## src/rtl/pwm_capture_if.sv

```systemverilog
// -----------------------------------------------------------------------------
// pwm_capture_if
//   Groups the PWM monitor's measurement-side signals so the capture block and
//   whoever drives and observes it share one bundle.
//
//   Signals
//     pwm_in      PWM waveform under measurement (may be asynchronous to clk)
//     clr         synchronous clear of flags, results and measurement state
//     level       synchronized copy of pwm_in
//     high_cnt    high cycles in the last complete PWM period
//     period_cnt  cycles between the last two rising edges
//     meas_valid  one-cycle pulse when high_cnt/period_cnt update
//     stuck_hi    line held high with no falling edge for too long
//     stuck_lo    line held low with no rising edge for too long
//
//   Modports
//     master  drives pwm_in/clr and observes the results (stimulus side)
//     slave   the capture block itself
// -----------------------------------------------------------------------------
interface pwm_capture_if #(
  parameter int CNT_W = 16
);

  logic             pwm_in;
  logic             clr;
  logic             level;
  logic [CNT_W-1:0] high_cnt;
  logic [CNT_W-1:0] period_cnt;
  logic             meas_valid;
  logic             stuck_hi;
  logic             stuck_lo;

  modport master (
    output pwm_in,
    output clr,
    input  level,
    input  high_cnt,
    input  period_cnt,
    input  meas_valid,
    input  stuck_hi,
    input  stuck_lo
  );

  modport slave (
    input  pwm_in,
    input  clr,
    output level,
    output high_cnt,
    output period_cnt,
    output meas_valid,
    output stuck_hi,
    output stuck_lo
  );

endinterface

```

## src/rtl/pwm_capture.sv

```systemverilog
// -----------------------------------------------------------------------------
// pwm_capture
//   Downstream monitor for the PWM generator. Synchronizes the PWM line,
//   measures high time and period in clk cycles and reports one result per
//   complete period (rising edge to rising edge). A line that shows no edge for
//   TIMEOUT cycles raises stuck_hi or stuck_lo depending on its level.
//
//   Parameters
//     CNT_W        width of the high/period counters and results
//     SYNC_STAGES  depth of the input synchronizer (>= 2)
//     TIMEOUT      edge-free cycles before a stuck flag; <= 2**CNT_W-1
//
//   Ports
//     clk   system clock, rising edge
//     rst   asynchronous, active-high reset
//     bus   pwm_capture_if.slave: pwm_in, clr in; level, high_cnt,
//           period_cnt, meas_valid, stuck_hi, stuck_lo out
//
//   Pipeline: pwm_in -> sync chain (level) -> level_d_q -> registered
//   rise/fall -> FSM with registered outputs. A pwm_in rising edge therefore
//   shows up as meas_valid SYNC_STAGES+2 clocks later.
// -----------------------------------------------------------------------------
module pwm_capture #(
  parameter int CNT_W       = 16,
  parameter int SYNC_STAGES = 2,
  parameter int TIMEOUT     = 1023
) (
  input  logic          clk,
  input  logic          rst,
  pwm_capture_if.slave  bus
);

  typedef enum logic [1:0] {
    IDLE = 2'd0,
    HIGH = 2'd1,
    LOW  = 2'd2
  } state_t;

  localparam logic [CNT_W-1:0] TIMEOUT_C  = CNT_W'(TIMEOUT);
  localparam logic [CNT_W-1:0] TIMEOUT_M1 = CNT_W'(TIMEOUT - 1);
  localparam logic [CNT_W-1:0] ONE_C      = CNT_W'(1);
  localparam logic [CNT_W-1:0] MAX_C      = {CNT_W{1'b1}};

  // Front end state
  logic [SYNC_STAGES-1:0] sync_q;
  logic [SYNC_STAGES:0]   fill_q;
  logic                   level_d_q;
  logic                   rise_q;
  logic                   fall_q;

  // Measurement state
  state_t                 state_q;
  logic [CNT_W-1:0]       per_ctr_q;
  logic [CNT_W-1:0]       hi_ctr_q;
  logic [CNT_W-1:0]       edge_ctr_q;
  logic [CNT_W-1:0]       high_cnt_q;
  logic [CNT_W-1:0]       period_cnt_q;
  logic                   meas_valid_q;
  logic                   stuck_hi_q;
  logic                   stuck_lo_q;

  // Combinational next values
  logic                   level;
  logic                   primed;
  logic                   rise_d;
  logic                   fall_d;
  logic                   edge_seen;
  logic                   timeout_fire;
  logic [CNT_W-1:0]       edge_ctr_d;
  logic [CNT_W-1:0]       per_inc;
  logic [CNT_W-1:0]       hi_inc;

  assign level = sync_q[SYNC_STAGES-1];

  // The sync chain and level_d_q come out of reset/clear holding zeros rather
  // than real samples, so a line that is already high would look like a rising
  // edge. fill_q walks a 1 through one stage per clock; edges are only believed
  // once both level and level_d_q hold genuine samples of pwm_in.
  assign primed = fill_q[SYNC_STAGES];
  assign rise_d = primed & level & ~level_d_q;
  assign fall_d = primed & ~level & level_d_q;

  // Input synchronizer, delayed level and registered edge strobes. Registering
  // the strobes keeps the FSM off the synchronizer's output path.
  always_ff @(posedge clk or posedge rst) begin
    if (rst) begin
      sync_q    <= '0;
      fill_q    <= '0;
      level_d_q <= 1'b0;
      rise_q    <= 1'b0;
      fall_q    <= 1'b0;
    end else if (bus.clr) begin
      sync_q    <= '0;
      fill_q    <= '0;
      level_d_q <= 1'b0;
      rise_q    <= 1'b0;
      fall_q    <= 1'b0;
    end else begin
      sync_q    <= {sync_q[SYNC_STAGES-2:0], bus.pwm_in};
      fill_q    <= {fill_q[SYNC_STAGES-1:0], 1'b1};
      level_d_q <= level;
      rise_q    <= rise_d;
      fall_q    <= fall_d;
    end
  end

  // level_d_q is the line level aligned with rise_q/fall_q, so it is the level
  // the FSM and the stuck detection reason about.
  assign edge_seen = rise_q | fall_q;

  // Edge watchdog: restarts on any edge and saturates at TIMEOUT. The flag
  // fires on the single step from TIMEOUT-1 to TIMEOUT, so it cannot re-fire
  // while the counter sits saturated. An edge in the same cycle wins.
  always_comb begin
    edge_ctr_d = edge_ctr_q;
    if (edge_seen) begin
      edge_ctr_d = '0;
    end else if (edge_ctr_q != TIMEOUT_C) begin
      edge_ctr_d = edge_ctr_q + ONE_C;
    end
  end

  assign timeout_fire = ~edge_seen & (edge_ctr_q == TIMEOUT_M1);

  // Saturating increments; the watchdog normally ends a measurement long before
  // these limits, saturation just guarantees nothing ever wraps.
  assign per_inc = (per_ctr_q == MAX_C) ? per_ctr_q : per_ctr_q + ONE_C;
  assign hi_inc  = (hi_ctr_q  == MAX_C) ? hi_ctr_q  : hi_ctr_q  + ONE_C;

  // Measurement FSM with registered outputs.
  //   IDLE: waiting for the first rising edge; nothing to report yet.
  //   HIGH: counting both the period and the high time.
  //   LOW : counting the period only; the next rising edge closes the period,
  //         publishes the counts and starts the next period at 1 so that the
  //         rise cycle belongs to the new period.
  // A timeout abandons the partial measurement (results hold) and raises the
  // flag matching the line level; the two flags never coexist. A published
  // measurement proves the line is alive again and clears both flags.
  always_ff @(posedge clk or posedge rst) begin
    if (rst) begin
      state_q      <= IDLE;
      per_ctr_q    <= '0;
      hi_ctr_q     <= '0;
      edge_ctr_q   <= '0;
      high_cnt_q   <= '0;
      period_cnt_q <= '0;
      meas_valid_q <= 1'b0;
      stuck_hi_q   <= 1'b0;
      stuck_lo_q   <= 1'b0;
    end else if (bus.clr) begin
      state_q      <= IDLE;
      per_ctr_q    <= '0;
      hi_ctr_q     <= '0;
      edge_ctr_q   <= '0;
      high_cnt_q   <= '0;
      period_cnt_q <= '0;
      meas_valid_q <= 1'b0;
      stuck_hi_q   <= 1'b0;
      stuck_lo_q   <= 1'b0;
    end else begin
      meas_valid_q <= 1'b0;
      edge_ctr_q   <= edge_ctr_d;
      if (timeout_fire) begin
        state_q <= IDLE;
        if (level_d_q) begin
          stuck_hi_q <= 1'b1;
          stuck_lo_q <= 1'b0;
        end else begin
          stuck_lo_q <= 1'b1;
          stuck_hi_q <= 1'b0;
        end
      end else begin
        case (state_q)
          IDLE: begin
            if (rise_q) begin
              state_q   <= HIGH;
              per_ctr_q <= ONE_C;
              hi_ctr_q  <= ONE_C;
            end
          end
          HIGH: begin
            per_ctr_q <= per_inc;
            if (fall_q) begin
              state_q <= LOW;
            end else begin
              hi_ctr_q <= hi_inc;
            end
          end
          LOW: begin
            if (rise_q) begin
              high_cnt_q   <= hi_ctr_q;
              period_cnt_q <= per_ctr_q;
              meas_valid_q <= 1'b1;
              stuck_hi_q   <= 1'b0;
              stuck_lo_q   <= 1'b0;
              state_q      <= HIGH;
              per_ctr_q    <= ONE_C;
              hi_ctr_q     <= ONE_C;
            end else begin
              per_ctr_q <= per_inc;
            end
          end
          default: begin
            state_q <= IDLE;
          end
        endcase
      end
    end
  end

  assign bus.level      = level;
  assign bus.high_cnt   = high_cnt_q;
  assign bus.period_cnt = period_cnt_q;
  assign bus.meas_valid = meas_valid_q;
  assign bus.stuck_hi   = stuck_hi_q;
  assign bus.stuck_lo   = stuck_lo_q;

endmodule

```

## src/flat_wrapper.sv

```systemverilog
// flat-port wrapper written by rule: the top's interface ports become plain ports
module pwm_capture_flat 
#(
  parameter int CNT_W       = 16,
  parameter int SYNC_STAGES = 2,
  parameter int TIMEOUT     = 1023
)
  (clk, rst, bus_pwm_in, bus_clr, bus_level, bus_high_cnt, bus_period_cnt, bus_meas_valid, bus_stuck_hi, bus_stuck_lo);
  pwm_capture_if #(.CNT_W(CNT_W)) bus_i ();
  input  logic clk;
  input  logic rst;
  input wire logic [$bits(bus_i.pwm_in)-1:0] bus_pwm_in;
  input wire logic [$bits(bus_i.clr)-1:0] bus_clr;
  output wire logic [$bits(bus_i.level)-1:0] bus_level;
  output wire logic [$bits(bus_i.high_cnt)-1:0] bus_high_cnt;
  output wire logic [$bits(bus_i.period_cnt)-1:0] bus_period_cnt;
  output wire logic [$bits(bus_i.meas_valid)-1:0] bus_meas_valid;
  output wire logic [$bits(bus_i.stuck_hi)-1:0] bus_stuck_hi;
  output wire logic [$bits(bus_i.stuck_lo)-1:0] bus_stuck_lo;
  assign bus_i.pwm_in = bus_pwm_in;
  assign bus_i.clr = bus_clr;
  assign bus_level = bus_i.level;
  assign bus_high_cnt = bus_i.high_cnt;
  assign bus_period_cnt = bus_i.period_cnt;
  assign bus_meas_valid = bus_i.meas_valid;
  assign bus_stuck_hi = bus_i.stuck_hi;
  assign bus_stuck_lo = bus_i.stuck_lo;
  pwm_capture #(.CNT_W(CNT_W), .SYNC_STAGES(SYNC_STAGES), .TIMEOUT(TIMEOUT)) u_core (.clk(clk), .rst(rst), .bus(bus_i));
endmodule
```

## config.mk

```make
export PLATFORM = asap7
export DESIGN_NAME = pwm_capture_flat
export DESIGN_NICKNAME = d
export VERILOG_FILES = /design/src/rtl/pwm_capture_if.sv /design/src/rtl/pwm_capture.sv /design/src/flat_wrapper.sv
export SDC_FILE = /design/constraint.sdc
export NUM_CORES = 1
export LEC_CHECK = 0
export ABC_AREA = 1
export CORE_MARGIN = 2
export CORE_UTILIZATION = 45
export CORNER = BC
export CTS_BUF_LIST = BUFx4_ASAP7_75t_R
export DETAILED_ROUTE_END_ITERATION = 10
export DONT_BUFFER_PORTS = 1
export PLACE_DENSITY = 0.7
export SETUP_SLACK_MARGIN = 10.0
export SKIP_CTS_REPAIR_TIMING = 1
export SLEW_MARGIN = 0
export SYNTH_ARGS = -nofsm -noshare
export SYNTH_HDL_FRONTEND = slang
export SYNTH_SLANG_ARGS = --single-unit
export TNS_END_PERCENT = 20
```

## constraint.sdc

```tcl
# times in ps, capacitances in fF
create_clock -name clk -period 290 [get_ports clk]
set_input_delay 14.5 -clock clk [delete_from_list [all_inputs] [get_ports clk]]
set_output_delay 14.5 -clock clk [all_outputs]
set_load 2 [all_outputs]
```

## asap7_excerpts/config.mk

```make
# From asap7/config.mk (excerpt)
# A value set with ?= is a default, which the design's own settings replace.
export DONT_USE_CELLS          = *x1p*_ASAP7* *xp*_ASAP7*
export DONT_USE_CELLS          += SDF* ICG*
export IO_PLACER_H             ?= M4
export IO_PLACER_V             ?= M5
export MIN_ROUTING_LAYER       ?= M2
export MIN_CLK_ROUTING_LAYER   ?= M4
export MAX_ROUTING_LAYER       ?= M7
```

## asap7_excerpts/tech.lef

```lef
# From asap7/lef/asap7_tech_1x_201209.lef (excerpt)
LAYER M2
  TYPE ROUTING ;
  DIRECTION HORIZONTAL ;
  WIDTH 0.018 ;
  PITCH 0.045 0.036 ;
END M2
LAYER M3
  TYPE ROUTING ;
  DIRECTION VERTICAL ;
  PITCH 0.036 ;
  WIDTH 0.018 ;
END M3
LAYER M4
  TYPE ROUTING ;
  DIRECTION HORIZONTAL ;
  PITCH 0.048 ;
  WIDTH 0.024 ;
END M4
LAYER M5
  TYPE ROUTING ;
  DIRECTION VERTICAL ;
  PITCH 0.048 ;
  WIDTH 0.024 ;
END M5
LAYER M6
  TYPE ROUTING ;
  DIRECTION HORIZONTAL ;
  PITCH 0.064 ;
  WIDTH 0.032 ;
END M6
LAYER M7
  TYPE ROUTING ;
  DIRECTION VERTICAL ;
  PITCH 0.064 ;
  WIDTH 0.032 ;
  TYPE ROUTING ;
  DIRECTION VERTICAL ;
END M7
# From asap7/lef/asap7sc7p5t_28_R_1x_220121a.lef (excerpt)
SITE asap7sc7p5t
  CLASS CORE ;
  SIZE 0.054 BY 0.270 ;
END asap7sc7p5t
```

## asap7_excerpts/setRC.tcl

```tcl
# From asap7/setRC.tcl (excerpt)
# Resistance in kohm and capacitance in fF, per um of wire. Final timing uses extracted values instead.
set_layer_rc -layer M2 -resistance 4.62311E-02 -capacitance 1.84542E-01
set_layer_rc -layer M3 -resistance 3.63251E-02 -capacitance 1.53955E-01
set_layer_rc -layer M4 -resistance 2.03083E-02 -capacitance 1.89434E-01
set_layer_rc -layer M5 -resistance 1.93005E-02 -capacitance 1.71593E-01
set_layer_rc -layer M6 -resistance 1.18619E-02 -capacitance 1.76146E-01
set_layer_rc -layer M7 -resistance 1.25311E-02 -capacitance 1.47030E-01
set_wire_rc -signal -resistance 3.23151E-02 -capacitance 1.73323E-01
set_wire_rc -clock -resistance 5.13971E-02 -capacitance 1.44549E-01
```

## asap7_excerpts/cells.lib

```liberty
/* Excerpt of the cell library that the flow read, with its values unchanged. It holds, for a
   selection of cell families, the type with the most instances after synthesis of the first run. It
   also covers part of the worst setup path after layout of the first run. Delay tables are given
   for some arcs of that path, cut to the rows and columns near its slews and loads. Units and
   nominal conditions, the same in each file, are given once. Other cells, attributes and tables are
   omitted. */
/* asap7/lib/NLDM/asap7sc7p5t_AO_RVT_FF_nldm_211120.lib.gz */
library (asap7sc7p5t_AO_RVT_FF_nldm_211120) {
  delay_model : table_lookup;
  capacitive_load_unit (1,ff);
  leakage_power_unit : "1pW";
  time_unit : "1ps";
  voltage_unit : "1V";
  nom_temperature : 0;
  nom_voltage : 0.77;
  operating_conditions (PVT_0P77V_0C) {
    process : 1;
    temperature : 0;
    voltage : 0.77;
  }
  lu_table_template (delay_template_7x7_x1) {
    variable_1 : input_net_transition;
    variable_2 : total_output_net_capacitance;
  }
  cell (AOI21x1_ASAP7_75t_R) {
    area : 0.11664;
    pin (Y) {
      direction : output;
      function : "(!A1 * !B) + (!A2 * !B)";
      max_capacitance : 23.04;
      timing () {
        related_pin : "A2";
        timing_sense : negative_unate;
        timing_type : combinational;
        cell_rise (delay_template_7x7_x1) {
          index_1 ("5, 10, 20, 40");
          index_2 ("11.52, 23.04");
          values ( \
            "35.0378, 64.2007", \
            "36.3202, 65.4578", \
            "38.7732, 67.8957", \
            "43.594, 72.5818" \
          );
        }
      }
    }
    pin (A1) {
      direction : input;
      capacitance : 1.23979;
    }
    pin (A2) {
      direction : input;
      capacitance : 1.08977;
    }
    pin (B) {
      direction : input;
      capacitance : 1.24162;
    }
  }
}
/* asap7/lib/NLDM/asap7sc7p5t_INVBUF_RVT_FF_nldm_220122.lib.gz */
library (asap7sc7p5t_INVBUF_RVT_FF_nldm_211120) {
  lu_table_template (delay_template_7x7_x1) {
    variable_1 : input_net_transition;
    variable_2 : total_output_net_capacitance;
  }
  cell (BUFx3_ASAP7_75t_R) {
    area : 0.08748;
    pin (Y) {
      direction : output;
      function : "A";
      max_capacitance : 92.16;
      timing () {
        related_pin : "A";
        timing_sense : positive_unate;
        timing_type : combinational;
        cell_rise (delay_template_7x7_x1) {
          index_1 ("40, 80");
          index_2 ("11.52, 23.04");
          values ( \
            "29.4169, 39.6587", \
            "34.2457, 44.549" \
          );
        }
      }
    }
    pin (A) {
      direction : input;
      capacitance : 0.693513;
    }
  }
  cell (INVx1_ASAP7_75t_R) {
    area : 0.04374;
    leakage_power () {
      value : 32.6162;
    }
    pin (Y) {
      direction : output;
      function : "!A";
      max_capacitance : 46.08;
    }
    pin (A) {
      direction : input;
      capacitance : 0.683716;
    }
  }
}
/* asap7/lib/NLDM/asap7sc7p5t_SIMPLE_RVT_FF_nldm_211120.lib.gz */
library (asap7sc7p5t_SIMPLE_RVT_FF_nldm_250407) {
  lu_table_template (delay_template_7x7) {
    variable_1 : input_net_transition;
    variable_2 : total_output_net_capacitance;
  }
  cell (NAND2x1_ASAP7_75t_R) {
    area : 0.08748;
    cell_leakage_power : 73.0228;
    leakage_power () {
      value : 73.0228;
    }
    pin (Y) {
      direction : output;
      function : "(!A) + (!B)";
      max_capacitance : 46.08;
    }
    pin (A) {
      direction : input;
      capacitance : 1.07898;
    }
    pin (B) {
      direction : input;
      capacitance : 1.08055;
    }
  }
  cell (NAND2x2_ASAP7_75t_R) {
    area : 0.1458;
    pin (Y) {
      direction : output;
      function : "(!A) + (!B)";
      max_capacitance : 92.16;
      timing () {
        related_pin : "A";
        timing_sense : negative_unate;
        timing_type : combinational;
        cell_fall (delay_template_7x7) {
          index_1 ("10, 20, 40");
          index_2 ("5.76, 11.52");
          values ( \
            "11.1602, 17.0432", \
            "12.9205, 19.0294", \
            "15.4334, 22.4071" \
          );
        }
      }
    }
    pin (A) {
      direction : input;
      capacitance : 2.09909;
    }
    pin (B) {
      direction : input;
      capacitance : 2.22176;
    }
  }
  cell (NAND3x2_ASAP7_75t_R) {
    area : 0.2916;
    pin (Y) {
      direction : output;
      function : "(!A) + (!B) + (!C)";
      max_capacitance : 92.16;
      timing () {
        related_pin : "A";
        timing_sense : negative_unate;
        timing_type : combinational;
        cell_fall (delay_template_7x7) {
          index_1 ("20, 40, 80");
          index_2 ("1.44, 2.88");
          values ( \
            "8.09697, 10.3867", \
            "9.5162, 12.5646", \
            "10.7713, 14.7026" \
          );
        }
      }
    }
    pin (A) {
      direction : input;
      capacitance : 2.8911;
    }
    pin (B) {
      direction : input;
      capacitance : 2.82094;
    }
    pin (C) {
      direction : input;
      capacitance : 2.6173;
    }
  }
  cell (NOR2x1_ASAP7_75t_R) {
    area : 0.08748;
    cell_leakage_power : 45.8729;
    leakage_power () {
      value : 45.8729;
    }
    pin (Y) {
      direction : output;
      function : "(!A * !B)";
      max_capacitance : 46.08;
    }
    pin (A) {
      direction : input;
      capacitance : 1.08944;
    }
    pin (B) {
      direction : input;
      capacitance : 1.10419;
    }
  }
  cell (NOR3x1_ASAP7_75t_R) {
    area : 0.16038;
    pin (Y) {
      direction : output;
      function : "(!A * !B * !C)";
      max_capacitance : 46.08;
      timing () {
        related_pin : "B";
        timing_sense : negative_unate;
        timing_type : combinational;
        cell_fall (delay_template_7x7) {
          index_1 ("20, 40, 80");
          index_2 ("1.44, 2.88");
          values ( \
            "14.5672, 18.2707", \
            "18.6904, 23.5015", \
            "24.4235, 30.5755" \
          );
        }
      }
    }
    pin (A) {
      direction : input;
      capacitance : 1.43523;
    }
    pin (B) {
      direction : input;
      capacitance : 1.39649;
    }
    pin (C) {
      direction : input;
      capacitance : 1.3572;
    }
  }
}
/* asap7/lib/NLDM/asap7sc7p5t_SEQ_RVT_FF_nldm_220123.lib */
library (asap7sc7p5t_SEQ_RVT_FF_nldm_220123) {
  lu_table_template (delay_template_7x7) {
    variable_1 : input_net_transition;
    variable_2 : total_output_net_capacitance;
  }
  cell (DFFASRHQNx1_ASAP7_75t_R) {
    area : 0.37908;
    leakage_power () {
      value : 190.671;
    }
    pin (QN) {
      direction : output;
      function : "IQN";
      max_capacitance : 46.08;
      timing () {
        related_pin : "CLK";
        timing_sense : non_unate;
        timing_type : rising_edge;
        cell_fall (delay_template_7x7) {
          index_1 ("10, 20, 40");
          index_2 ("2.88, 5.76");
          values ( \
            "48.2945, 57.9249", \
            "51.0991, 60.73", \
            "55.2367, 64.8754" \
          );
        }
      }
    }
    pin (CLK) {
      direction : input;
      capacitance : 0.503152;
    }
    pin (D) {
      direction : input;
      capacitance : 0.623429;
    }
    pin (RESETN) {
      direction : input;
      capacitance : 0.802909;
    }
    pin (SETN) {
      direction : input;
      capacitance : 1.16446;
    }
    ff (IQN,IQNN) {
      clear : "!SETN";
      clocked_on : "CLK";
      next_state : "!D";
      preset : "!RESETN";
    }
  }
}
```

# Word level (Yosys, flattened, before mapping)
# Cells that the tools add are included.
dict set report classes {
  bitwise 9
  div_mod_pow 0
  eq_ne 13
  reduce_logical 14
  n_lt_le_gt_ge 0
  n_mux 44
  multipliers 0
  shifts 0
  add_sub_neg 3
}
# cell n
set op_table {}
lappend op_table {{$mux W16} 20}
lappend op_table {{$add A16 B1 Y16 const B} 3}
lappend op_table {{$pmux W16 S3} 1}
lappend op_table {{$eq A16 B16 Y1 const B} 2}
lappend op_table {{$pmux W16 S2} 1}
lappend op_table {{$eq A16 B10 Y1 const B} 1}
lappend op_table {{$ne A16 B10 Y1 const B} 1}
lappend op_table {{$mux W1} 15}
lappend op_table {{$reduce_bool A3 Y1} 4}
lappend op_table {{$mux W2} 5}
lappend op_table {{$ne A3 B3 Y1 const B} 2}
lappend op_table {{$reduce_and A3 Y1} 2}
lappend op_table {{$and A1 B1 Y1} 5}
lappend op_table {{$reduce_and A5 Y1} 1}
lappend op_table {{$ne A4 B1 Y1 const B} 1}
lappend op_table {{$ne A4 B2 Y1 const B} 1}
lappend op_table {{$pmux W2 S2} 1}
lappend op_table {{$reduce_and A2 Y1} 2}
lappend op_table {{$reduce_bool A2 Y1} 2}
lappend op_table {{$reduce_bool A4 Y1} 1}
lappend op_table {{$mux W3} 1}
lappend op_table {{$ne A3 B1 Y1 const B} 1}
lappend op_table {{$ne A3 B2 Y1 const B} 1}
lappend op_table {{$not A1 Y1} 3}
lappend op_table {{other kinds (6)} 6}
dict set report totals {
  latchBits 0
  rom_bits 0
  word_cells 97
  ff_bits 93
  ram_bits 0
  n_memories 0
}

# Depth between registers and ports, before layout
# Gate-level depths: netlist of the first run.
dict set report logic_depth {
  ltp_word 6
  depth_mapped 10
  ltp_nobuf 9
}

# Worst setup path before layout of the first run
# OpenSTA, ideal clock, no wires.
dict set report synth_timing {
  path_type {register to register}
  from {register u_core.hi_ctr_q[0]}
  to {register u_core.hi_ctr_q[6]}
  path_stages_with_launch 11
  arrival_time_ps 194.3
  path_buffers 2
  t_required_ps 275.0
  setup_ps 15.0
  slack_ps 80.7
  path_cell_list {DFFASRHQNx1 > NOR2x2 > NAND2x2 > NOR3x2 > NAND3x2 > AOI21x1 > BUFx6f > INVx8 > BUFx12f > AOI21x1 > NOR2x2}
}
dict set report synth_between {
  elab_chain_cells 6
  elab_cells_between_ends 9
  classes_between {1 x add/sub; 2 x eq/ne; 5 x mux; 1 x reduce/logical}
}
# item line
set synth_lines {}
lappend synth_lines {{from (decl)} pwm_capture.sv:54} ;# logic [CNT_W-1:0] hi_ctr_q;
lappend synth_lines {{from (signal assigned)} pwm_capture.sv:186} ;# hi_ctr_q <= hi_inc;
lappend synth_lines {{$add A16 B1 Y16} pwm_capture.sv:128} ;# assign hi_inc = (hi_ctr_q == MAX_C) ? hi_ctr_q : hi_ctr_q + ONE_C;
lappend synth_lines {{$mux W16} pwm_capture.sv:128}
lappend synth_lines {{$mux W16} pwm_capture.sv:183} ;# if (fall_q) begin
lappend synth_lines {{$pmux W16 S2} pwm_capture.sv:173} ;# case (state_q)
lappend synth_lines {{$mux W16} pwm_capture.sv:163} ;# if (timeout_fire) begin
lappend synth_lines {{$mux W16} pwm_capture.sv:150} ;# end else if (bus.clr) begin
# Parallel ways exist; a longest one is shown, timed or not. The select of a mux whose other input is x is not followed.
# A chain may end at the register's enable or synchronous reset.

# Final worst setup path of the first run
dict set report layout_timing {
  from {register u_core.hi_ctr_q[0]}
  to {register u_core.hi_ctr_q[5]}
}
# Same word-level chain as after synthesis.

# Cells and area after synthesis of the first run, for the excerpt's cell types
# lib_cell n total_area_um2
set synth_cell_usage {}
lappend synth_cell_usage {INVx1 100 4.374}
lappend synth_cell_usage {DFFASRHQNx1 93 35.254}
lappend synth_cell_usage {NAND2x1 54 4.724}
lappend synth_cell_usage {NOR2x1 53 4.636}
lappend synth_cell_usage {AOI21x1 32 3.732}
lappend synth_cell_usage {NOR3x1 14 2.245}
lappend synth_cell_usage {NAND2x2 3 0.437}
lappend synth_cell_usage {NAND3x2 2 0.583}
lappend synth_cell_usage {{types not in the excerpt (28)} 203 23.168}
lappend synth_cell_usage {{all cells} 554 79.155}

# Slew, load and delay along the final worst setup path of the first run
# Extracted parasitics: loads include the wires, and delays are computed at the effective capacitance, not at the whole load.
dict set report layout_launch {
  path_type {register to register}
  launch_clock_arrival_ps 49.3
}
# lib_cell pins edges wire_delay_in_ps input_transition_ps fanout load_cap_fF arc_delay_ps
set layout_path_arcs {}
lappend layout_path_arcs {DFFASRHQNx1 {CLK to QN} {rise to fall} 0.0 21.5 4 4.85 57.8}
lappend layout_path_arcs {NOR2x2 {A to Y} {fall to rise} 0.3 38.4 4 4.47 17.0}
lappend layout_path_arcs {NAND2x2 {A to Y} {rise to fall} 0.2 23.5 6 7.33 14.8}
lappend layout_path_arcs {NOR3x2 {A to Y} {fall to rise} 0.6 22.6 4 6.05 17.7}
lappend layout_path_arcs {NAND3x2 {A to Y} {rise to fall} 0.7 27.0 2 2.51 10.5}
lappend layout_path_arcs {AOI21x1 {A2 to Y} {fall to rise} 0.1 14.7 7 12.11 38.5}
lappend layout_path_arcs {BUFx3 {A to Y} {rise to rise} 0.9 78.0 8 11.98 33.7}
lappend layout_path_arcs {NOR3x1 {B to Y} {rise to fall} 2.1 29.9 1 2.54 19.7}
lappend layout_path_arcs {NOR2x2 {B to Y} {fall to rise} 0.4 27.4 1 0.73 8.6}
dict set report layout_capture {
  arrival_time_ps 273.0
  t_required_ps 325.8
  slack_ps 52.8
}

==> results.md, run 1 <==
- Die width: 17.3 um
- DRC Markers: 0
- Total GRT Usage: 0.0576
- Post-synth ARST share: 1.00
- Vias in the first global route: 4595
- RSZ-0062 raised after global routing: false
- Slew at the pin with the worst max-slew slack: roughly 130 ps
- Buffers on Ports: 0
- First-pass GRT wire length: between 2 and 2.5 mm
- Fill count: about 880
- Syn Std Cell Area: slightly below 80 um^2
- Vias: 5070
- Kind of critical path: reg2reg
- Largest area contributor in the netlist: DFFASRHQNx1
- #FFs+latches synth: 93
- Fin. max-slew vios: 0
- Gate Count Post-Synth: roughly 550
- XOR/XNOR Fraction of Synth Area: 0.0182
- Maximum vdd drop: ~3500 uV
- Final Hold Vio Count: 0
- Most frequently used flop master after synthesis: DFFASRHQNx1
- PD cells: approximately 8500 nW/um^2
- First-pass detailed-route iteration total: 4
- Status: completed
- Most common cell in the synthesized netlist: INVx1
- Layout Skew: approximately 3.4 ps
- Worst EP required: approximately 330 ps
- H-tree depth: 3
- Max Root-Sink Buffers: 2
- CTS buffer count: 9
- Slew margin rel.: 0.586
- Register area share after synthesis: 0.445
- Clock Latency Late Sink: 50 ps
- Clk slew on worst S/H paths: about 21 ps
- CP Capture Type: register
- Crit-path slowest cell: DFFASRHQNx1
- Most used cell, CP: NOR2x2
- Worst-path fanout max: 8
- Worst path bufs/invs: 1
- TritonCTS Sinks: 93
- Largest net degree at the start of global routing: 52
- Crit-path max cell delay: roughly 58 ps
- Main combinational cell family by area after synthesis: simple AND/OR/NAND/NOR gates
- Detailed Route WL: approximately 1.4 mm
- Maximum clock rate: approximately 4.2 GHz
- Routed vias/inst: ~6.7
- Die area: slightly below 300 um^2
- Core ar.: between 150 and 200 um^2
- I/O pin total: 40
- Cell leakage power: 37.9 nW
- Max-cap violations: 0
- Avg Inst Size Synth: about 0.14 um^2
- Final nets: 663
- DR iter-0 viols: between 70 and 80
- Top cells by area, synth: DFFASRHQNx1 45%, NAND2x1 6.0%, NOR2x1 5.9%
- Initial core utilization: 0.464
- Count of cell types in the netlist: 36
- Post-synthesis simple-gate area fraction: 0.267
- Share of cells above drive strength 1: 0.163
- CTS tree: built
- Inserted Diodes: 0
- Post-synthesis adder-cell area fraction: 0
- GRT overflow: 0
- Post-synthesis compound-gate area fraction: 0.178
- Post-route ant nets: 0
- Row count: 48
- Startpoint types: register
- Post-synth top area share: 0.445
- CP Cell Sequence: NOR2x2 -> NAND2x2 -> NOR3x2 -> NAND3x2 -> AOI21x1 -> BUFx3 -> NOR3x1 -> NOR2x2
- CTS root buf: BUFx4
- CP delay by family, top: simple AND/OR/NAND/NOR gates
- Hpwl dp: between 1 and 1.5 mm
- Commonest cells in the synthesized netlist: 100 x INVx1, 93 x DFFASRHQNx1, 54 x NAND2x1
- Setup TNS Final: 0 ps
- HP Class: in2reg
- Crit path DAT: between 200 and 300 ps
- GP Congestion: between 0.5 and 0.6
- Synth warn: 1
- Final Cycle Share: 0.818
- Total power: between 0.0007 and 0.0008 W
- Die H: between 15 and 20 um
- Area delta synth->final: 9.84%
- Wire length per cell: approximately 1.9 um
- Min Clock Period, post-route: 237 ps
- Final Setup Violations: 0
area by class of cell:
type                       instances  area (um^2)  share of cell area
timing repair buffer              22         1.87              0.0215
clock buffer                       9        0.919              0.0106
tap                               96         2.80              0.0322
inverter                         106         4.84              0.0557
tie                               93         4.07              0.0468
multi-input combinational        334         36.7               0.422
clock inverter                     7        0.525             0.00604
sequential                        93         35.3               0.406
sequential cells by signal (all words and copies together) (netlist names):
signal                 cells
u_core.bus.high_cnt       16
u_core.bus.period_cnt     16
u_core.edge_ctr_q         16
u_core.hi_ctr_q           16
u_core.per_ctr_q          16
u_core.fill_q              3
u_core.state_q             2
u_core.sync_q              2
u_core.bus.meas_valid      1
u_core.bus.stuck_hi        1
u_core.bus.stuck_lo        1
u_core.fall_q              1
u_core.level_d_q           1
u_core.rise_q              1
cell families (layout without fill, tap and decap cells):
family,count (synthesis),count (layout)
and+or+nand+nor,198,198
AOI/OAI and AO/OA,127,127
xor gates and xnor gates,9,9
other,1,93
DFF,93,93
buffers and inverters,126,144
worst reg2reg max path, stage delays in order (launching register included):
cell	delay, ps
DFFASRHQNx1	58
NOR2x2	17
NAND2x2	15
NOR3x2	18
NAND3x2	11
AOI21x1	39
BUFx3	35
NOR3x1	22
NOR2x2	9
power by group:
part / internal, W / leakage [nW] / switching, W
Clock: 0.0000868 / 1.04 / 0.000170
Combinational: 0.0000478 / 27.4 / 0.000113
Sequential: 0.000299 / 9.48 / 0.0000185
Total: 0.000434 / 37.9 / 0.000302
metal layers:
metal  global-route usage  wire length (um)  part of all wire
M3                  0.120               722              0.51
M2                  0.124               513              0.36
M4                 0.0227               140             0.099
M5                 0.0135                32             0.023
M7                      0                 0                 0
M6                      0                 0                 0
stage by stage:
stage	std cells	hold WS (ps)	area, um^2	utilization	worst slack (ps)
global placement	732	10.9	84.6	0.496	62.6
floorplan	646	11.5	83.2	-	80.7
CTS	748	-44.3	86.1	0.504	54.8
detailed placement	732	11.0	84.6	0.496	59.2
global route	760	0.981	86.9	0.509	46.2
finish	760	1.21	86.9	0.509	52.8
final timing paths:
check / cells after the start / start / endpoint / slack, ps
worst max-delay path: 8 / u_core.hi_ctr_q[0] / u_core.hi_ctr_q[5] / 53
worst min-delay path: 5 / bus_clr / u_core.per_ctr_q[14] / 1
worst max register to register: 8 / u_core.hi_ctr_q[0] / u_core.hi_ctr_q[5] / 53
worst min register to register: 1 / u_core.sync_q[0] / u_core.sync_q[1] / 37
max in group asynchronous: 4 / rst / u_core.bus.period_cnt[12] / 212
min in group asynchronous: 3 / rst / u_core.bus.high_cnt[11] / 3
layout by cell type (no fill, tap or decap):
cell | Yosys | routed
AND2x2 | 15 | 15
AND2x4 | 1 | 1
AND3x1 | 21 | 21
AND4x1 | 4 | 4
AO21x1 | 23 | 23
AO22x1 | 2 | 2
AO32x1 | 32 | 32
AOI211x1 | 1 | 1
AOI21x1 | 32 | 32
BUFx2 | 12 | 12
BUFx3 | 0 | 8
BUFx4 | 0 | 9
BUFx6f | 4 | 2
DFFASRHQNx1 | 93 | 93
INVx1 | 100 | 99
INVx2 | 4 | 8
INVx3 | 1 | 2
INVx4 | 0 | 2
INVx5 | 0 | 1
INVx8 | 1 | 1
NAND2x1 | 54 | 54
NAND2x2 | 3 | 3
NAND3x1 | 6 | 6
NAND3x2 | 2 | 2
NOR2x1 | 53 | 53
NOR2x2 | 17 | 17
NOR3x1 | 14 | 14
NOR3x2 | 3 | 3
OA211x2 | 1 | 1
OA21x2 | 9 | 9
OAI21x1 | 26 | 26
OAI22x1 | 1 | 1
OR2x2 | 3 | 3
OR3x1 | 1 | 1
OR4x1 | 1 | 1
TIEHIx1 | 1 | 93
XNOR2x2 | 2 | 2
XOR2x2 | 7 | 7
Note: power is estimated with default switching activity, not from simulation.
==> run 2, diff against run 1 <==
--- a/config.mk
+++ b/config.mk
@@ -5,14 +5,14 @@
 export SDC_FILE = /design/constraint.sdc
 export NUM_CORES = 1
 export LEC_CHECK = 0
-export ABC_AREA = 1
+export ABC_AREA = 0
 export CORE_MARGIN = 2
 export CORE_UTILIZATION = 45
 export CORNER = BC
 export CTS_BUF_LIST = BUFx4_ASAP7_75t_R
 export DETAILED_ROUTE_END_ITERATION = 10
 export DONT_BUFFER_PORTS = 1
-export PLACE_DENSITY = 0.7
+export PLACE_DENSITY = 0.72
 export SETUP_SLACK_MARGIN = 10.0
 export SKIP_CTS_REPAIR_TIMING = 1
 export SLEW_MARGIN = 0
==> constraint.sdc (replaced) <==
# times in ps, capacitances in fF
create_clock -name clk -period 205 [get_ports clk]
set_input_delay 10.25 -clock clk [delete_from_list [all_inputs] [get_ports clk]]
set_output_delay 10.25 -clock clk [all_outputs]
set_load 2 [all_outputs]
==> results.md, run 2 <==
- Startpoint types: register
- Cell leakage power: around 43 nW
- First-pass detailed-route iteration total: 4
- Initial core utilization: 0.467
- Final Cycle Share: 1.03
- CTS buffer count: 9
- GRT overflow: 0
- Crit path DAT: between 200 and 300 ps
- H-tree depth: 3
- Clock Latency Late Sink: ~51 ps
- Area delta synth->final: 23.8%
- Share of cells above drive strength 1: 0.302
- Post-synthesis adder-cell area fraction: 0
- Main combinational cell family by area after synthesis: compound AO/OA/AOI/OAI gates
- Post-synthesis compound-gate area fraction: 0.206
- DR iter-0 viols: 161
- Final Setup Violations: 15
- DRT M2 WL: roughly 530 um
- Synth warn: 1
- Avg Inst Size Synth: 0.150 um^2
- DR WL M4: between 100 and 150 um
- I/O pin total: 40
- CTS tree: built
- Total power: about 0.00086 W
- Post-synth top area share: 0.500
- Min Clock Period, post-route: between 200 and 250 ps
- Most used cell, CP: OR4x1
- Layout Skew: 4.95 ps
- Finished Layout Cells: ~770
- Finished Cell Area: approximately 87 um^2
- Vias: 5336
- Detailed Route WL: between 1 and 1.5 mm
- Largest area contributor in the netlist: DFFASRHQNx1
- CTS root buf: BUFx4
- Slew margin rel.: 0.650
- Vias in the first global route: around 4500
- Most frequently used flop master after synthesis: DFFASRHQNx1
- #FFs+latches synth: 93
- First-pass GRT wire length: approximately 2.2 mm
- TritonCTS Sinks: 93
- Die area: roughly 270 um^2
- Max Root-Sink Buffers: 2
- PnR worst setup slack: -7.15 ps
- Largest net degree at the start of global routing: 35
- Syn Std Cell Area: about 70 um^2
- Wire length per cell: between 1.5 and 2 um
- DRC Markers: 0
- Gate Count Post-Synth: between 400 and 500
- Maximum vdd drop: 3300 uV
- Placed Cells incl. Taps: a little under 700
- Commonest cells in the synthesized netlist: 93 x DFFASRHQNx1, 82 x INVx1, 28 x AND3x1
- Clk slew on worst S/H paths: 22 ps
- XOR/XNOR Fraction of Synth Area: 0.00683
- Failing checks: negative setup slack
- Fill count: approximately 740
- Top cells by area, synth: DFFASRHQNx1 50%, INVx1 5.1%, AO22x1 5.0%
- Maximum clock rate: approximately 4.7 GHz
- Worst EP required: between 200 and 250 ps
- Die H: between 15 and 20 um
- Slew at the pin with the worst max-slew slack: around 110 ps
- Row count: between 40 and 50
- Hpwl dp: 1.05 mm
- DP Area: between 80 and 90 um^2
- Fin. max-slew vios: 0
- Max-cap violations: 0
- Final Hold Vio Count: 0
- GP Congestion: about 0.60
- Inserted Diodes: 0
- PD cells: approximately 9900 nW/um^2
- Post-synthesis simple-gate area fraction: 0.205
- RSZ-0062 raised after global routing: true
- Buffers on Ports: 0
- Register area share after synthesis: 0.500
- Routed vias/inst: between 6 and 7
- CP Cell Sequence: OR4x1 -> OR4x1 -> OA33x2 -> NAND3x2 -> OAI22x1
- Status: finished with violations
- Most common cell in the synthesized netlist: DFFASRHQNx1
- Count of cell types in the netlist: 36
- HP Class: in2async
- Commonest cells after routing, fill and taps aside: 93 x DFFASRHQNx1, 93 x TIEHIx1, 80 x INVx1
- Crit-path slowest cell: DFFASRHQNx1
- Die width: ~17 um
- Crit-path max cell delay: approximately 46 ps
- Post-route ant nets: 0
- Kind of critical path: reg2reg
- CP Capture Type: register
- M3 wire length: 782 um
- Post-synth ARST share: 1.00
- Worst-path fanout max: 10
- Final nets: 674
- Core ar.: between 150 and 200 um^2
- Total GRT Usage: 0.0627
==> run 2: worst paths after layout <==
check                                       startpoint                       to  slack, ps  depth (start not counted)
worst min register to register  u_core.bus.high_cnt[1]   u_core.bus.high_cnt[1]         39                          1
worst max-delay path                u_core.hi_ctr_q[8]      u_core.hi_ctr_q[13]         -7                          5
min in group clk                            bus_pwm_in         u_core.sync_q[0]          6                          5
worst min-delay path                               rst  u_core.bus.high_cnt[15]          3                          5
worst max register to register      u_core.hi_ctr_q[8]      u_core.hi_ctr_q[13]         -7                          5
max in group asynchronous                          rst         u_core.fill_q[0]        153                          5
==> run 2: area by class of cell <==
cell class / instances / area, um^2 / share of cell area
clock buffers: 9 / 0.919 / 0.0105
clock inverters: 7 / 0.714 / 0.00819
inverters: 82 / 3.62 / 0.0415
multi-input cells: 270 / 29.8 / 0.342
flip-flops and latches: 93 / 35.3 / 0.404
well taps: 90 / 2.62 / 0.0301
tie cells: 93 / 4.07 / 0.0466
repair buffers: 121 / 10.2 / 0.117
==> run 2: through the flow <==
step                worst slack, ps   util  setup TNS [ps]  hold WS (ps)
global placement              -15.8  0.538            -178          8.36
floorplan                     -39.4      -            -798          11.7
CTS                           -23.3  0.549            -272         -46.5
detailed placement            -19.1  0.538            -219          8.66
global route                  -9.65  0.578            -132          2.53
finish                        -7.15  0.578           -71.0          3.18
==> run 2: cell families after synthesis <==
logic type	after synthesis
AND/OR/NAND/NOR	151
AO/OA/AOI/OAI	115
buffers and inverters	107
flip-flops	93
XOR/XNOR	3
other	1
==> run 2: per-layer routing <==
layer,track usage,part of all wire,up-vias
M7,0,0,-
M6,0,0,0
M5,0.0195,0.027,0
M4,0.0159,0.093,43
M3,0.129,0.52,377
M2,0.140,0.36,2959
M1,-,-,1957
==> run 2: power by group <==
| group | total, W | switching (W) | internal (W) | leakage (nW) |
|---|---|---|---|---|
| logic | 0.000109 | 0.0000681 | 0.0000414 | 32.8 |
| registers | 0.000390 | 0.00000492 | 0.000385 | 9.35 |
| clock network | 0.000364 | 0.000242 | 0.000122 | 1.02 |
| total | 0.000864 | 0.000315 | 0.000548 | 43.2 |
==> run 2: critical path: cells and delay by family (launching register included) <==
| kind | cells | cell delay [ps] |
|---|---|---|
| simple gates | 3 | 99 |
| compound gates | 2 | 57 |
| flops | 1 | 46 |
==> run 3, diff against run 2 <==
--- a/config.mk
+++ b/config.mk
@@ -15,6 +15,7 @@
 export PLACE_DENSITY = 0.72
 export SETUP_SLACK_MARGIN = 10.0
 export SKIP_CTS_REPAIR_TIMING = 1
+export SKIP_LAST_GASP = 1
 export SLEW_MARGIN = 0
 export SYNTH_ARGS = -nofsm -noshare
 export SYNTH_HDL_FRONTEND = slang
==> results.md, run 3 (synthesis results as in run 2) <==
- GRT overflow: 0
- Final Hold Vio Count: 0
- Initial core utilization: 0.467
- Die H: 16.5 um
- Max-cap violations: 0
- PD cells: between 10000 and 15000 nW/um^2
- H-tree depth: 3
- Wire length per cell: 1.94 um
- GP Congestion: between 0.6 and 0.7
- Vias in the first global route: 4539
- I/O pin total: 40
- Startpoint types: register
- Finished Layout Cells: just over 700
- Vias: between 5000 and 6000
- Total power: between 0.0008 and 0.0009 W
- Share of cells above drive strength 1: 0.250
- Kind of critical path: reg2reg
- HP Class: in2async
- Fill count: between 700 and 800
- Largest net degree at the start of global routing: 35
- DRC Markers: 0
- CP Capture Type: register
- Row count: 45
- Post-layout util: 0.557
- Die width: about 17 um
- Worst-path fanout max: 8
- Min Clock Period, post-route: approximately 210 ps
- Worst EP required: about 240 ps
- Layout Skew: 4.70 ps
- Slew margin rel.: 0.650
- Maximum vdd drop: between 3000 and 4000 uV
- Routed vias/inst: approximately 6.9
- Final Cycle Share: 1.03
- Slew at the pin with the worst max-slew slack: 112 ps
- Hpwl dp: 1.05 mm
- Final Setup Violations: 17
- Clk slew on worst S/H paths: ~22 ps
- Cell leakage power: 40.4 nW
- CTS root buf: BUFx4
- PnR worst setup slack: -6.16 ps
- TritonCTS Sinks: 93
- Total GRT Usage: 0.0627
- RSZ-0062 raised after global routing: true
- Final nets: around 640
- Maximum clock rate: 4.74 GHz
- Fin. max-slew vios: 0
- Placed Cells incl. Taps: 695
- Setup TNS Final: -73.4 ps
- CTS buffer count: 9
- Clock Latency Late Sink: roughly 50 ps
- Commonest cells after routing, fill and taps aside: 93 x DFFASRHQNx1, 93 x TIEHIx1, 81 x INVx1
- CTS tree: built
- Area delta synth->final: 19.3%
- First-pass detailed-route iteration total: 4
- Crit path DAT: between 200 and 250 ps
- Detailed Route WL: ~1.4 mm
- DR iter-0 viols: 164
- Post-route ant nets: 0
- First-pass GRT wire length: 2.23 mm
- Status: finished with violations
- Buffers on Ports: 0
- Core ar.: 151 um^2
- Die area: 273 um^2
- Failing checks: negative setup slack
- Inserted Diodes: 0
- Max Root-Sink Buffers: 2
-- run 3: layout make-up --
class                      count  area, um^2  share of cell area
tie                           93        4.07              0.0484
timing repair buffer          82        7.29              0.0867
clock buffer                   9       0.919              0.0109
clock inverter                 7       0.714             0.00850
multi-input combinational    270        29.6               0.352
tap                           90        2.62              0.0312
inverter                      82        3.60              0.0428
sequential                    93        35.3               0.419
-- run 3: critical path, stage by stage, from the launching register on --
cell	delay, ps
DFFASRHQNx1	46
OR4x1	31
OR4x1	31
OA33x2	42
OA211x2	37
OAI22x1	9
-- run 3: final timing paths --
check / from / endpoint / slack [ps] / depth (start not counted)
max in group asynchronous: rst / u_core.fill_q[0] / 153 / 5
worst min register to register: u_core.fill_q[0] / u_core.fill_q[1] / 36 / 1
worst max-delay path: u_core.hi_ctr_q[3] / u_core.hi_ctr_q[1] / -6 / 5
worst max register to register: u_core.hi_ctr_q[3] / u_core.hi_ctr_q[1] / -6 / 5
min in group clk: bus_pwm_in / u_core.sync_q[0] / 6 / 5
worst min-delay path: rst / u_core.bus.high_cnt[15] / 4 / 5
-- run 3: per-stage QoR --
step                instance area (um^2)  worst slack (ps)  hold WS (ps)
floorplan                           74.5             -39.4          11.7
global placement                    81.2             -15.8          8.36
detailed placement                  81.2             -19.1          8.66
CTS                                 82.8             -23.3         -46.5
global route                        84.1             -10.0          3.50
finish                              84.1             -6.16          3.67
-- run 3: power by group --
| group | leakage [nW] | switching, W | internal [W] |
|---|---|---|---|
| sequential | 9.35 | 0.00000482 | 0.000385 |
| clock | 1.02 | 0.000241 | 0.000122 |
| combinational | 30.0 | 0.0000661 | 0.0000334 |
-- run 3: metal layers --
metal  routed length [um]  track usage
M6                      0            0
M7                      0            0
M3                    729        0.129
M4                    113       0.0159
M5                     38       0.0195
M2                    529        0.140
